### src/rtl/oam_dma_ctrl_pkg.sv
// Shared constants, FSM state type and source-address helper for the OAM DMA engine.
package oam_dma_ctrl_pkg;

  localparam logic [15:0] ADDR_DMA_REG  = 16'hFF46;
  localparam logic [15:0] ADDR_OAM_BASE = 16'hFE00;
  localparam logic [8:0]  HRAM_PREFIX   = 9'h1FF;
  localparam logic [15:0] ECHO_OFFSET   = 16'h2000;

  typedef enum logic [2:0] {
    ST_IDLE,
    ST_START,
    ST_READ,
    ST_WAIT,
    ST_WRITE
  } dma_state_t;

  // E000-FFFF pages mirror C000-DFFF, so the copy reads from the work RAM image.
  function automatic logic [15:0] dma_src_base(input logic [7:0] page);
    logic [15:0] base;
    base = {page, 8'h00};
    if (base[15:13] == 3'b111) begin
      base = base - ECHO_OFFSET;
    end
    return base;
  endfunction

endpackage

### src/rtl/oam_dma_ctrl_if.sv
// CPU-side and mmu-side bus signals of the OAM DMA engine, bundled with modports.
interface oam_dma_ctrl_if;

  logic [15:0] iCpuAddr;
  logic        iCpuWe;
  logic [7:0]  iCpuData;
  logic [7:0]  oCpuData;
  logic [15:0] oMmuAddr;
  logic        oMmuWe;
  logic [7:0]  oMmuData;
  logic [7:0]  iMmuData;
  logic [7:0]  oDmaReg;
  logic        oDmaBusy;

  modport slave (
    input  iCpuAddr, iCpuWe, iCpuData, iMmuData,
    output oCpuData, oMmuAddr, oMmuWe, oMmuData, oDmaReg, oDmaBusy
  );

  modport master (
    output iCpuAddr, iCpuWe, iCpuData, iMmuData,
    input  oCpuData, oMmuAddr, oMmuWe, oMmuData, oDmaReg, oDmaBusy
  );

endinterface

### src/rtl/oam_dma_ctrl.sv
// Gameboy OAM DMA engine: copies XX00-XX9F to FE00-FE9F after an FF46 write and
// arbitrates the single mmu port between the CPU and the copy engine.
module oam_dma_ctrl
  import oam_dma_ctrl_pkg::*;
#(
  parameter int unsigned NUM_BYTES    = 160,
  parameter int unsigned READ_LATENCY = 1,
  parameter int unsigned START_DELAY  = 1
) (
  input  logic           iClock,
  input  logic           iReset,
  oam_dma_ctrl_if.slave  bus
);

  localparam logic [7:0] LAST_IDX   = 8'(NUM_BYTES - 1);
  localparam logic [7:0] WAIT_LOAD  = 8'(READ_LATENCY - 1);
  localparam logic [7:0] START_LOAD = 8'((START_DELAY == 0) ? 0 : START_DELAY - 1);

  dma_state_t              r_state;
  logic [7:0]              r_index;
  logic [15:0]             r_src;
  logic [7:0]              r_byte;
  logic [7:0]              r_cnt;
  logic [7:0]              r_dma_reg;
  logic                    r_busy;
  logic [READ_LATENCY-1:0] r_blk_sr;

  logic w_hram;
  logic w_dmareg;
  logic w_dma_wr;
  logic w_stall;
  logic w_blocked;

  assign w_hram    = (bus.iCpuAddr[15:7] == HRAM_PREFIX);
  assign w_dmareg  = (bus.iCpuAddr == ADDR_DMA_REG);
  assign w_dma_wr  = w_dmareg && bus.iCpuWe;
  // HRAM traffic only collides with the DMA in the cycles where the DMA owns the port.
  assign w_stall   = ((r_state == ST_READ) || (r_state == ST_WRITE)) && w_hram;
  assign w_blocked = (r_state != ST_IDLE) && !w_hram && !w_dmareg;

  always_ff @(posedge iClock) begin
    if (!iReset) begin
      r_state   <= ST_IDLE;
      r_index   <= '0;
      r_src     <= '0;
      r_byte    <= '0;
      r_cnt     <= '0;
      r_dma_reg <= '1;
      r_busy    <= 1'b0;
      r_blk_sr  <= '0;
    end else begin
      r_blk_sr[0] <= w_blocked;
      for (int unsigned i = 1; i < READ_LATENCY; i++) begin
        r_blk_sr[i] <= r_blk_sr[i-1];
      end

      // An FF46 write restarts the copy from any state, including the final WRITE.
      if (w_dma_wr) begin
        r_dma_reg <= bus.iCpuData;
        r_src     <= dma_src_base(bus.iCpuData);
        r_index   <= '0;
        r_busy    <= 1'b1;
        if (START_DELAY == 0) begin
          r_state <= ST_READ;
        end else begin
          r_state <= ST_START;
          r_cnt   <= START_LOAD;
        end
      end else if (!w_stall) begin
        case (r_state)
          ST_IDLE: begin
          end
          ST_START: begin
            if (r_cnt == '0) begin
              r_state <= ST_READ;
            end else begin
              r_cnt <= r_cnt - 8'd1;
            end
          end
          ST_READ: begin
            r_state <= ST_WAIT;
            r_cnt   <= WAIT_LOAD;
          end
          ST_WAIT: begin
            if (r_cnt == '0) begin
              r_byte  <= bus.iMmuData;
              r_state <= ST_WRITE;
            end else begin
              r_cnt <= r_cnt - 8'd1;
            end
          end
          ST_WRITE: begin
            if (r_index == LAST_IDX) begin
              r_state <= ST_IDLE;
              r_busy  <= 1'b0;
            end else begin
              r_index <= r_index + 8'd1;
              r_state <= ST_READ;
            end
          end
          default: r_state <= ST_IDLE;
        endcase
      end
    end
  end

  always_comb begin
    bus.oMmuAddr = bus.iCpuAddr;
    bus.oMmuWe   = 1'b0;
    bus.oMmuData = bus.iCpuData;
    case (r_state)
      ST_IDLE: begin
        bus.oMmuWe = bus.iCpuWe && !w_dmareg;
      end
      ST_READ: begin
        if (w_hram) begin
          bus.oMmuWe = bus.iCpuWe;
        end else begin
          bus.oMmuAddr = r_src + {8'h00, r_index};
        end
      end
      ST_WRITE: begin
        if (w_hram) begin
          bus.oMmuWe = bus.iCpuWe;
        end else begin
          bus.oMmuAddr = ADDR_OAM_BASE + {8'h00, r_index};
          bus.oMmuWe   = 1'b1;
          bus.oMmuData = r_byte;
        end
      end
      default: begin
        bus.oMmuWe = bus.iCpuWe && w_hram;
      end
    endcase
  end

  assign bus.oCpuData = r_blk_sr[READ_LATENCY-1] ? 8'hFF : bus.iMmuData;
  assign bus.oDmaReg  = r_dma_reg;
  assign bus.oDmaBusy = r_busy;

endmodule

### src/flat_wrapper.sv
// flat-port wrapper written by rule: the top's interface ports become plain ports
module oam_dma_ctrl_flat import oam_dma_ctrl_pkg::*;
#(
  parameter int unsigned NUM_BYTES    = 160,
  parameter int unsigned READ_LATENCY = 1,
  parameter int unsigned START_DELAY  = 1
)
  (iClock, iReset, bus_iCpuAddr, bus_iCpuWe, bus_iCpuData, bus_iMmuData, bus_oCpuData, bus_oMmuAddr, bus_oMmuWe, bus_oMmuData, bus_oDmaReg, bus_oDmaBusy);
  oam_dma_ctrl_if bus_i ();
  input  logic iClock;
  input  logic iReset;
  input wire logic [$bits(bus_i.iCpuAddr)-1:0] bus_iCpuAddr;
  input wire logic [$bits(bus_i.iCpuWe)-1:0] bus_iCpuWe;
  input wire logic [$bits(bus_i.iCpuData)-1:0] bus_iCpuData;
  input wire logic [$bits(bus_i.iMmuData)-1:0] bus_iMmuData;
  output wire logic [$bits(bus_i.oCpuData)-1:0] bus_oCpuData;
  output wire logic [$bits(bus_i.oMmuAddr)-1:0] bus_oMmuAddr;
  output wire logic [$bits(bus_i.oMmuWe)-1:0] bus_oMmuWe;
  output wire logic [$bits(bus_i.oMmuData)-1:0] bus_oMmuData;
  output wire logic [$bits(bus_i.oDmaReg)-1:0] bus_oDmaReg;
  output wire logic [$bits(bus_i.oDmaBusy)-1:0] bus_oDmaBusy;
  assign bus_i.iCpuAddr = bus_iCpuAddr;
  assign bus_i.iCpuWe = bus_iCpuWe;
  assign bus_i.iCpuData = bus_iCpuData;
  assign bus_i.iMmuData = bus_iMmuData;
  assign bus_oCpuData = bus_i.oCpuData;
  assign bus_oMmuAddr = bus_i.oMmuAddr;
  assign bus_oMmuWe = bus_i.oMmuWe;
  assign bus_oMmuData = bus_i.oMmuData;
  assign bus_oDmaReg = bus_i.oDmaReg;
  assign bus_oDmaBusy = bus_i.oDmaBusy;
  oam_dma_ctrl #(.NUM_BYTES(NUM_BYTES), .READ_LATENCY(READ_LATENCY), .START_DELAY(START_DELAY)) u_core (.iClock(iClock), .iReset(iReset), .bus(bus_i));
endmodule
### config.mk
export PLATFORM = ihp-sg13g2
export DESIGN_NAME = oam_dma_ctrl_flat
export DESIGN_NICKNAME = d
export VERILOG_FILES = /design/src/rtl/oam_dma_ctrl_pkg.sv /design/src/rtl/oam_dma_ctrl_if.sv /design/src/rtl/oam_dma_ctrl.sv /design/src/flat_wrapper.sv
export SDC_FILE = /design/constraint.sdc
export NUM_CORES = 1
export LEC_CHECK = 0
export BUFFER_PORTS_ARGS = -buffer_cell sg13g2_buf_2
export CAP_MARGIN = 20
export CORE_MARGIN = 24
export CORE_UTILIZATION = 59
export CTS_BUF_LIST = sg13g2_buf_4
export DETAILED_ROUTE_END_ITERATION = 10
export MAX_ROUTING_LAYER = Metal4
export PLACE_DENSITY = 0.93
export SETUP_SLACK_MARGIN = 0.3
export SLEW_MARGIN = 20
export SYNTH_ARGS = -nofsm -noshare
export SYNTH_HDL_FRONTEND = slang
export SYNTH_SLANG_ARGS = --single-unit
### constraint.sdc
create_clock -name iClock -period 2.8 [get_ports iClock]
set_clock_uncertainty 0.15 [all_clocks]
set_input_delay 0 -clock iClock [delete_from_list [all_inputs] [get_ports iClock]]
set_output_delay 0 -clock iClock [all_outputs]
set_load 0.01 [all_outputs]
# [After elaboration in Yosys (flattened, before gate mapping)]
# Cells that the tools add are included.
[word_totals] regBits=53 out_inout_bits=42 word_cells=79
[op_classes] addsub=5 n_eq_ne=15 n_mux=22 bitwise=5 n_reduce_logical=23
[ops] operator="$mux 16" n=3
[ops] operator="$mux 8" n=4
[ops] operator="$pmux 16 s2" n=1
[ops] operator="$add 16x8->16" n=1
[ops] operator="$eq 16x16->1 const B" n=1
[ops] operator="$pmux 8 s2" n=1
[ops] operator="$sub 16x14->16 const B" n=1
[ops] operator="$pmux 3 s5" n=1
[ops] operator="$reduce_and 4->1" n=3
[ops] operator="$add 10x9->11 const A" n=1
[ops] operator="$eq 9x9->1 const B" n=1
[ops] operator="$reduce_and 3->1" n=3
[ops] operator="$add 8x1->8 const B" n=1
[ops] operator="$eq 8x8->1 const B" n=1
[ops] operator="$logic_not 8->1" n=1
[ops] operator="$mux 1" n=8
[ops] operator="$ne 2x1->1 const B" n=4
[ops] operator="$sub 8x1->8 const B" n=1
[ops] operator="$eq 3x2->1 const B" n=2
[ops] operator="$eq 3x3->1 const B" n=2
[ops] operator="$logic_and 1x1->1" n=6
[ops] operator="$mux 3" n=2
[ops] operator="$ne 3x1->1 const B" n=2
[ops] operator="$reduce_bool 2->1" n=3
[ops] operator="10 further kinds" n=16

# [Logic depth before layout (Yosys ltp)]
# Gate-level depths: netlist of run 1.
[logic_depth] ltp_word=5 mapped_depth=7 mapped_depth_nobuf=5

# [Worst setup path after synthesis of run 1]
# Ideal clock, no wire load.
[synth_timing] path_kind="register to register" from="register u_core.r_cnt[3]" to="register u_core.r_byte[0]" setup_ns=0.122 t_arrival_ns=1.070 required_time_ns=2.528 setup_slack_ns=1.459 path_stages_with_launch=6 path_buffers=0 synth_period_minus_slack_ns=1.341 cell_sequence="dfrbpq_1 or4_1 nor3_2 nand3_1 nor2_2 mux2_1"
[synth_via] elab_chain_cells=2
[synth_lines] item="start: declaration" line="oam_dma_ctrl.sv:23" source="logic [7:0] r_cnt;"
[synth_lines] item="start signal: assignment" line="oam_dma_ctrl.sv:77" source="r_cnt <= r_cnt - 8'd1;"
[synth_lines] item="start signal: assignment" line="oam_dma_ctrl.sv:89" source="r_cnt <= r_cnt - 8'd1;"
[synth_lines] item="$logic_not 8->1" line="oam_dma_ctrl.sv:85" source="if (r_cnt == '0) begin"
[synth_lines] item="$reduce_and 4->1 (no source line)"
[synth_lines] item="end signal: assignment" line="oam_dma_ctrl.sv:86" source="r_byte <= bus.iMmuData;"
[synth_lines] item="end: declaration" line="oam_dma_ctrl.sv:22" source="logic [7:0] r_byte;"
# No other way between the ends.
# A chain may end at the register's enable or synchronous reset.

# [Worst setup path in the final report of run 1]
[layout_timing] from="input port bus_iCpuAddr[10]" to="output port bus_oMmuData[7]"
[layout_via] elab_chain_cells=3
[layout_lines] item="start: declaration" line="flat_wrapper.sv:12" source="input wire logic [$bits(bus_i.iCpuAddr)-1:0] bus_iCpuAddr;"
[layout_lines] item="$eq 9x9->1" line="oam_dma_ctrl.sv:34" source="assign w_hram = (bus.iCpuAddr[15:7] == HRAM_PREFIX);"
[layout_lines] item="$mux 8" line="oam_dma_ctrl.sv:123" source="if (w_hram) begin"
[layout_lines] item="$mux 8" line="oam_dma_ctrl.sv:111" source="case (r_state)"
[layout_lines] item="end: declaration" line="flat_wrapper.sv:19" source="output wire logic [$bits(bus_i.oMmuData)-1:0] bus_oMmuData;"
# No other way between the ends.

==> flow_metrics.py, run 1 <==
metrics = {
    "status": {
        "status": "complete, no violations",
    },
    "grt": {
        "grt_pass1_wl_um": 20990,
        "grt_start_max_net_pins": 9,
        "grt_pass1_vias": 2825,
        "antenna_found_initial": 0,
        "track_usage_pct": 14.48,
        "grt.overflow.total": 0,
    },
    "power": {
        "power.share.clock_pct": 22.1,
        "comb_power_share_pct": 8.6,
        "ir_drop_mv": 2.491,
        "sw_frac_of_total_pct": 16.59,
        "pwr-share-seq_pct": 69.2,
        "leakage_uw": 0.1232,
        "p_int_uw": 1023,
        "net-switching-power_uw": 203.5,
        "cellPowerDensity_mw_per_mm2": 198.8,
    },
    "detailed_routing": {
        "drt-wirelength-per-cell_um": 30.88,
        "drc": 0,
        "drt_iter0_markers": 319,
        "via_count": 2902,
        "wl_um": 13990,
        "dr.pass1.iters": 5,
        "ant_nets": 0,
        "routed_via_density": 6.406,
    },
    "placed_design": {
        "placed_area_mm2": 0.005632,
        "place_congestion": 0.7186,
        "dp_hpwl_um": 8828,
        "numPortBuffers": 76,
    },
    "timing": {
        "rsz0062_at_grt": "false",
        "max_freq_mhz": 440.1,
        "post-route-period-util_pct": 81.16,
        "slew_viol_final": 0,
        "slew_headroom_pct": 84.43,
        "final_hold_viol_count": 0,
        "worst_pin_slew_ns": 0.3904,
        "setup_violations": 0,
        "finalSetupTns_ns": 0,
        "min_period_ns": 2.272,
        "fanout_violations": 0,
    },
    "cells_and_area": {
        "drive_gt1_share_pct": 20.53,
        "most-common-layout-cells": "buf_2 (76), dfrbpq_1 (45), tiehi (45)",
        "final_nets": 487,
        "final_util_pct": 84.02,
        "fin_area_mm2": 0.006171,
        "antenna_cells": 0,
        "final_common_cell": "buf_2",
        "area.growth.synth_to_final_pct": 33.37,
    },
    "clocking": {
        "clkSlewWorstSetupHoldPaths_ns": 0.05,
        "cts_tree": "built",
        "clock_path_buffers": 2,
        "cts.sinks": 45,
        "clk_latency_ns": 0.23,
        "clockRootBuffer": "buf_4",
        "htree_levels": 3,
        "cts_setup_buffers": 0,
        "cts_made_buffers": 9,
    },
    "floorplanning": {
        "fp-row-count": 22,
        "dieArea_mm2": 0.01865,
        "die_h_um": 136.6,
        "nWellTaps": 0,
        "ioPinCount": 77,
        "core_mm2": 0.007345,
        "start_util_pct": 62.99,
        "die_w_um": 136.6,
    },
    "worst_hold_path": {
        "hold_path_class": "in2reg",
    },
    "synth": {
        "synth-warning-count": 1,
        "synth_top_area_cell": "dfrbpq_1",
        "synth_top_area_share_pct": 47.65,
        "synth_area_per_cell_um2": 15.63,
        "ys_types": 30,
        "syn_inst": 296,
        "synth_area_leaders": "dfrbpq_1 (48%), mux2_1 (8.6%), a21oi_1 (6.3%)",
        "synth_ff_type": "dfrbpq_1",
        "ys_seq_area_share_pct": 47.65,
        "ys_seq_elements": 45,
        "synth_area_mm2": 0.004627,
    },
    "critical_path": {
        "cp-end-kind": "primary output",
        "cp.required_ns": 2.65,
        "path_max_fanout": 8,
        "critPathKind": "in2out",
        "crit_path_start_kind": "primary input",
        "worstPathArrival_ns": 2.12,
    },
    "flow_run": {
        "drv_cap": 0,
    },
}
final cells by class:
type	instances	area [µm²]
multi-input combinational	216	2195
timing repair buffer	114	1183
inverter	21	114.3
tie	45	326.6
fill	246	1174
sequential	45	2205
clock inverter	3	16.33
clock buffer	9	130.6
cell usage after synthesis (2+ instances only):
cell type	n
nor2_1	17
and4_1	3
nor2b_1	5
dfrbpq_1	45
nand4_1	3
or3_1	4
or3_2	2
nand2_1	37
nand2b_1	6
buf_1	7
inv_1	21
and2_1	17
buf_2	6
xnor2_1	3
nand3_1	13
mux2_1	22
or2_1	15
o21ai_1	11
nor4_1	5
a22oi_1	7
nor3_1	5
nor3_2	2
a21oi_1	32
nand3b_1	2
cell families (layout without fill, tap and decap cells):
logic type      after synthesis  in the layout  share of synthesized area [%]
mux                          22             22                          8.628
compound gates               50             50                          10.07
flops                        45             45                          47.65
buf+inv                      34            147                          4.745
other cells                   1             45                         0.1569
simple gates                141            141                          27.81
xor+xnor                      3              3                         0.9412
power groups by stage:
stage	clock (µW)	sequential (µW)	combinational, µW
final	271	849	106
after global routing	292	848	114
after CTS	266	850	98.1
after detailed placement	0	861	81.2
after global placement	0	861	78.7
after floorplan	0	861	34.6
worst paths after layout:
kind                         start  depth (start not counted)             endpoint  slack [ns]
setup / recovery  bus_iCpuAddr[10]                         10      bus_oMmuData[7]        0.53
hold / removal     bus_iCpuAddr[6]                          5  u_core.bus.oDmaBusy        0.05
setup reg to reg   u_core.r_cnt[4]                          5     u_core.r_byte[5]        1.19
hold reg to reg   u_core.r_src[10]                          2     u_core.r_src[10]        0.17
critical path, cell delays in order:
cell           delay (ns)
dlygate4sd3_1        0.36
buf_2                0.09
nand4_1              0.17
dlygate4sd3_1        0.46
nor3_2               0.18
buf_1                0.21
nor2_1               0.14
buf_1                0.23
mux2_1               0.20
buf_2                0.09
flip-flops by register name, summed over array words and instances, names as in the netlist:
register and count:
u_core.r_state 3, u_core.r_blk_sr 1, u_core.r_byte 8, u_core.r_index 8, u_core.r_src 8, u_core.bus.oDmaBusy 1
u_core.bus.oDmaReg 8, u_core.r_cnt 8
routing by layer:
metal	global-route usage [%]	vias up	wire length, µm
Metal1	-	1306	-
Metal2	27.02	1356	6858
Metal3	14.76	240	5604
Metal4	1.564	0	1525
Metal5	-	-	0
metrics by stage:
step                      hold WS, ns  total power (µW)  cells  setup WS (ns)
after floorplan              -0.07604             895.7    340          1.459
after global placement        0.03803             939.8    417          1.334
after detailed placement      0.04489             942.3    417          1.258
after CTS                    0.001389              1213    453         0.6737
after global routing          0.05241              1255    453         0.4255
final                         0.05469              1227    453         0.5275
repair_timing:
action	4_1_cts	5_1_grt
gates resized for setup	0	0
hold buffers	24	0
hold endpoints to repair	29	0
Note: power is estimated with default switching activity, not from simulation.
==> inputs of run 2 (changes only) <==
CORE_UTILIZATION = 49   (was 59)
PLACE_DENSITY = 0.83   (was 0.93)
clock period = 1.9 ns   (was 2.8 ns; I/O delays follow)
==> run 2 against run 1 <==
  * Combinational power rose by 38%
  * Clock power rose by 43%
  * Via count fell by 12%
  * Sequential power rose by 47%
  * Die area rose by 13%
  * Cell area fell by 0.35%
  * Clock-buffer cell count did not move
  * Non-clock buffer count fell by 3
  * Critical endpoint is now u_core.r_byte[1]
  * Largest power group unchanged
==> flow_metrics.py, run 2 (synthesis gave the netlist of run 1 again) <==
metrics = {
    "status": {
        "status": "complete, no violations",
    },
    "critical_path": {
        "critPathKind": "reg2reg",
        "ff2ff_path_depth": 6,
        "worstPathArrival_ns": 1.46,
        "cp-end-kind": "flop",
        "crit_path_start_kind": "flop",
        "path_max_fanout": 8,
        "cp.required_ns": 1.86,
    },
    "timing": {
        "slew_headroom_pct": 85.36,
        "min_period_ns": 1.503,
        "max_freq_mhz": 665.5,
        "post-route-period-util_pct": 79.09,
        "setup_violations": 0,
        "worst_pin_slew_ns": 0.3672,
        "final_hold_viol_count": 0,
        "slew_viol_final": 0,
        "finalSetupTns_ns": 0,
        "fanout_violations": 0,
        "rsz0062_at_grt": "false",
    },
    "floorplanning": {
        "nWellTaps": 0,
        "die_h_um": 145.2,
        "core_mm2": 0.009163,
        "ioPinCount": 77,
        "dieArea_mm2": 0.02107,
        "fp-row-count": 25,
        "start_util_pct": 50.50,
        "die_w_um": 145.2,
    },
    "worst_hold_path": {
        "hold_path_class": "in2reg",
        "whs_path_depth": 5,
    },
    "grt": {
        "grt_start_max_net_pins": 9,
        "track_usage_pct": 10.28,
        "grt.overflow.total": 0,
        "grt_pass1_wl_um": 17490,
        "grt_pass1_vias": 2533,
        "antenna_found_initial": 0,
    },
    "cells_and_area": {
        "final_common_cell": "buf_2",
        "fin_area_mm2": 0.006149,
        "antenna_cells": 0,
        "drive_gt1_share_pct": 22.00,
        "most-common-layout-cells": "buf_2 (77), dfrbpq_1 (45), tiehi (45)",
        "area.growth.synth_to_final_pct": 32.90,
        "final_nets": 484,
    },
    "detailed_routing": {
        "drt_iter0_markers": 179,
        "via_count": 2556,
        "routed_via_density": 5.680,
        "ant_nets": 0,
        "routed-wl-metal4_um": 415,
        "wl_metal3_um": 4616,
        "drt-wirelength-per-cell_um": 25.42,
        "metal2_length_um": 6409,
        "wl_um": 11440,
        "dr.pass1.iters": 4,
        "drc": 0,
    },
    "power": {
        "ir_drop_mv": 2.719,
        "leakage_uw": 0.2202,
        "cellPowerDensity_mw_per_mm2": 290.3,
    },
    "clocking": {
        "clock_path_buffers": 2,
        "clkSlewWorstSetupHoldPaths_ns": 0.05,
        "clk_latency_ns": 0.23,
        "cts_tree": "built",
        "cts.sinks": 45,
        "cts_made_buffers": 9,
        "htree_levels": 3,
        "clockRootBuffer": "buf_4",
    },
    "placed_design": {
        "numPortBuffers": 76,
        "placed_area_mm2": 0.005632,
        "place_congestion": 0.6771,
        "dp_hpwl_um": 8972,
    },
    "flow_run": {
        "drv_cap": 0,
    },
}
## run 2: layer usage
metal / vias to the layer above / share of wire, % / track usage [%]
Metal5: - / 0 / -
Metal4: 0 / 3.6 / 0
Metal3: 87 / 40 / 10.42
Metal2: 1168 / 56 / 20.38
Metal1: 1301 / - / -
## run 2: final timing paths
path	slack [ns]	to	start
hold / removal	0.06	u_core.r_state[2]	bus_iCpuAddr[10]
setup / recovery	0.40	u_core.r_byte[1]	u_core.r_cnt[3]
setup reg to reg	0.40	u_core.r_byte[1]	u_core.r_cnt[3]
hold reg to reg	0.16	u_core.r_src[15]	u_core.r_src[15]
## run 2: worst max-delay path: stages, from the launching register on
cell and delay, ns:
dfrbpq_1 0.22, or4_1 0.28, nor3_2 0.16, nand3_1 0.20
nor2_2 0.11, buf_8 0.11, mux2_1 0.17
## run 2: where the power goes
part           internal [µW]  switching, µW
clock network            179            208
registers               1250        0.00352
logic                   74.8           71.0
## run 2: area by class of cell
class | instances | area (µm²)
clock buffers | 9 | 130.6
clock inverters | 3 | 16.33
repair buffers | 111 | 1150
tie cells | 45 | 326.6
flip-flops and latches | 45 | 2205
fillers | 466 | 3014
multi-input cells | 216 | 2206
inverters | 21 | 114.3
## run 2: stage by stage
| stage | setup slack [ns] | cells | power [µW] | hold slack (ns) | util [%] |
|---|---|---|---|---|---|
| after global placement | 0.4300 | 417 | 1386 | 0.04141 | 61.47 |
| after detailed placement | 0.3231 | 417 | 1388 | 0.04290 | 61.47 |
| after global routing | 0.3118 | 450 | 1847 | 0.06654 | 67.11 |
| after CTS | 0.3167 | 449 | 1792 | 0.005590 | 66.69 |
| after floorplan | 0.5585 | 340 | 1320 | -0.07604 | - |
| final | 0.3974 | 450 | 1785 | 0.05619 | 67.11 |
## run 2: timing repair
| item | CTS | global route |
|---|---|---|
| pin swaps | 0 | 1 |
| cloned | 0 | 0 |
| endpoints found under the hold margin | 29 | 0 |
| endpoints found under the setup margin | 8 | 22 |
| hold buffers | 20 | 0 |
| setup buffers | 0 | 1 |
| gates resized for setup | 2 | 4 |
==> inputs of run 3 (changes only) <==
clock period = 1.2 ns   (was 1.9 ns; I/O delays follow)
==> run 3 against run 2 <==
  * The run now ends with negative setup slack unresolved
  * Combinational power up 80%
  * Sequential cell count unchanged
  * First-iteration DRC count rose by 46%
  * Clock power rose by 69%
  * Sequential share of layout area shrank 5.8 points
  * Cell count is 18% higher
  * Register-to-register slack lost 0.51 ns
  * Clock-buffer cell count unchanged
  * Die area did not move
  * Cell area up 20%
  * Setup slack got worse by 0.51 ns
  * Critical endpoint is now u_core.r_byte[5]
  * Largest power group unchanged
==> flow_metrics.py, run 3 (synthesis gave the netlist of run 1 again) <==
metrics = {
    "grt": {
        "track_usage_pct": 11.59,
        "antenna_found_initial": 0,
        "grt_pass1_vias": 2975,
        "grt_start_max_net_pins": 9,
        "grt.overflow.total": 0,
        "grt_pass1_wl_um": 20180,
    },
    "cells_and_area": {
        "final_util_pct": 80.75,
        "fillerInstances": 326,
        "fin_area_mm2": 0.007399,
        "most-common-layout-cells": "buf_2 (86), buf_1 (66), tiehi (45)",
        "area.growth.synth_to_final_pct": 59.92,
        "final_nets": 564,
        "antenna_cells": 0,
        "final_common_cell": "buf_2",
        "drive_gt1_share_pct": 36.59,
    },
    "timing": {
        "setup_violations": 49,
        "fanout_violations": 0,
        "max_freq_mhz": 762.3,
        "post-route-period-util_pct": 109.3,
        "final_hold_viol_count": 0,
        "slew_viol_final": 0,
        "rsz0062_at_grt": "true",
        "postLayoutSetupSlackWorst_ns": -0.1118,
        "hold_ws_ns": 0.05963,
        "worst_pin_slew_ns": 0.2563,
        "slew_headroom_pct": 89.78,
        "finalSetupTns_ns": -3.591,
        "min_period_ns": 1.312,
    },
    "floorplanning": {
        "nWellTaps": 0,
        "core_mm2": 0.009163,
        "die_w_um": 145.2,
        "fp-row-count": 25,
        "dieArea_mm2": 0.02107,
        "start_util_pct": 50.50,
        "die_h_um": 145.2,
        "ioPinCount": 77,
    },
    "clocking": {
        "clockRootBuffer": "buf_4",
        "htree_levels": 3,
        "clk_latency_ns": 0.23,
        "clock_path_buffers": 2,
        "cts.sinks": 45,
        "cts_made_buffers": 9,
        "cts_tree": "built",
        "clkSlewWorstSetupHoldPaths_ns": 0.05,
    },
    "power": {
        "ir_drop_mv": 18.89,
        "leakage_uw": 0.1803,
        "total_power_uw": 2898,
        "cellPowerDensity_mw_per_mm2": 391.7,
    },
    "placed_design": {
        "placed_area_mm2": 0.006156,
        "dp_hpwl_um": 9065,
        "numPortBuffers": 76,
        "place_congestion": 0.6819,
    },
    "detailed_routing": {
        "routed_via_density": 5.606,
        "metal2_length_um": 7463,
        "dr.pass1.iters": 4,
        "drc": 0,
        "drt_iter0_markers": 261,
        "wl_um": 13720,
        "via_count": 2988,
        "wl_metal3_um": 5262,
        "routed-wl-metal4_um": 992,
        "drt-wirelength-per-cell_um": 25.74,
        "ant_nets": 0,
    },
    "critical_path": {
        "ff2ff_path_depth": 6,
        "worstPathArrival_ns": 1.27,
        "cp.required_ns": 1.16,
        "path_max_fanout": 8,
        "critPathKind": "reg2reg",
        "crit_path_start_kind": "flop",
        "cp-end-kind": "flop",
    },
    "status": {
        "status": "complete, but fails checks",
        "violations": "negative setup slack",
    },
    "worst_hold_path": {
        "whs_path_depth": 5,
        "hold_path_class": "in2reg",
    },
    "flow_run": {
        "drv_cap": 0,
    },
}
run 3: cell types whose count changed in the layout (fill, tap and decap cells not counted), moves of 15 or more:
cell,change
buf_1,+54
a21oi_2,+20
buf_8,+15
nand2_1,-20
a21oi_1,-20
nand2_2,+20
run 3: final timing paths:
| path | start | endpoint | slack, ns |
|---|---|---|---|
| setup / recovery | u_core.r_cnt[6] | u_core.r_byte[5] | -0.11 |
| hold / removal | bus_iCpuWe | u_core.bus.oDmaReg[4] | 0.06 |
| setup reg to reg | u_core.r_cnt[6] | u_core.r_byte[5] | -0.11 |
| hold reg to reg | u_core.r_src[10] | u_core.r_src[10] | 0.17 |
run 3: metrics by stage:
step           std cells  setup WS, ns
3_5_place_dp         452      -0.09841
4_1_cts              517       -0.1025
3_3_place_gp         452      -0.05896
6_report             533       -0.1118
2_1_floorplan        340       -0.1058
5_1_grt              533       -0.1944
run 3: worst max-delay path: stages (launching register included):
cell,delay (ns)
dfrbpq_1,0.19
or4_1,0.23
nor3_2,0.10
nand3_1,0.15
nor2_2,0.10
buf_8,0.11
mux2_1,0.16
run 3: power by group:
group          switching, µW  total [µW]  internal [µW]
Combinational            120         263            142
Sequential           0.00623        1980           1980
Clock                    362         653            292
run 3: layout make-up:
type                    count  area [µm²]  area share, %
multi-input cells         216        2480          33.52
repair buffers            191        2092          28.27
inverters                  21       116.1          1.569
clock buffers               9       130.6          1.766
flip-flops and latches     45        2221          30.01
tie cells                  45       326.6          4.414
clock inverters             6       32.66         0.4414
run 3: metal layers:
metal | vias up | GRT usage (%) | part of all wire [%]
Metal3 | 148 | 11.65 | 38
Metal5 | - | - | 0
Metal4 | 0 | 0.1503 | 7.2
Metal2 | 1366 | 22.94 | 54
Metal1 | 1474 | - | -
run 3: repair_timing:
item | in CTS | in global routing
pin swaps | 33 | 22
endpoints found under the setup margin | 66 | 78
hold buffers | 17 | 0
endpoints found under the hold margin | 37 | 0
setup buffers | 33 | 16
resized for setup | 35 | 34
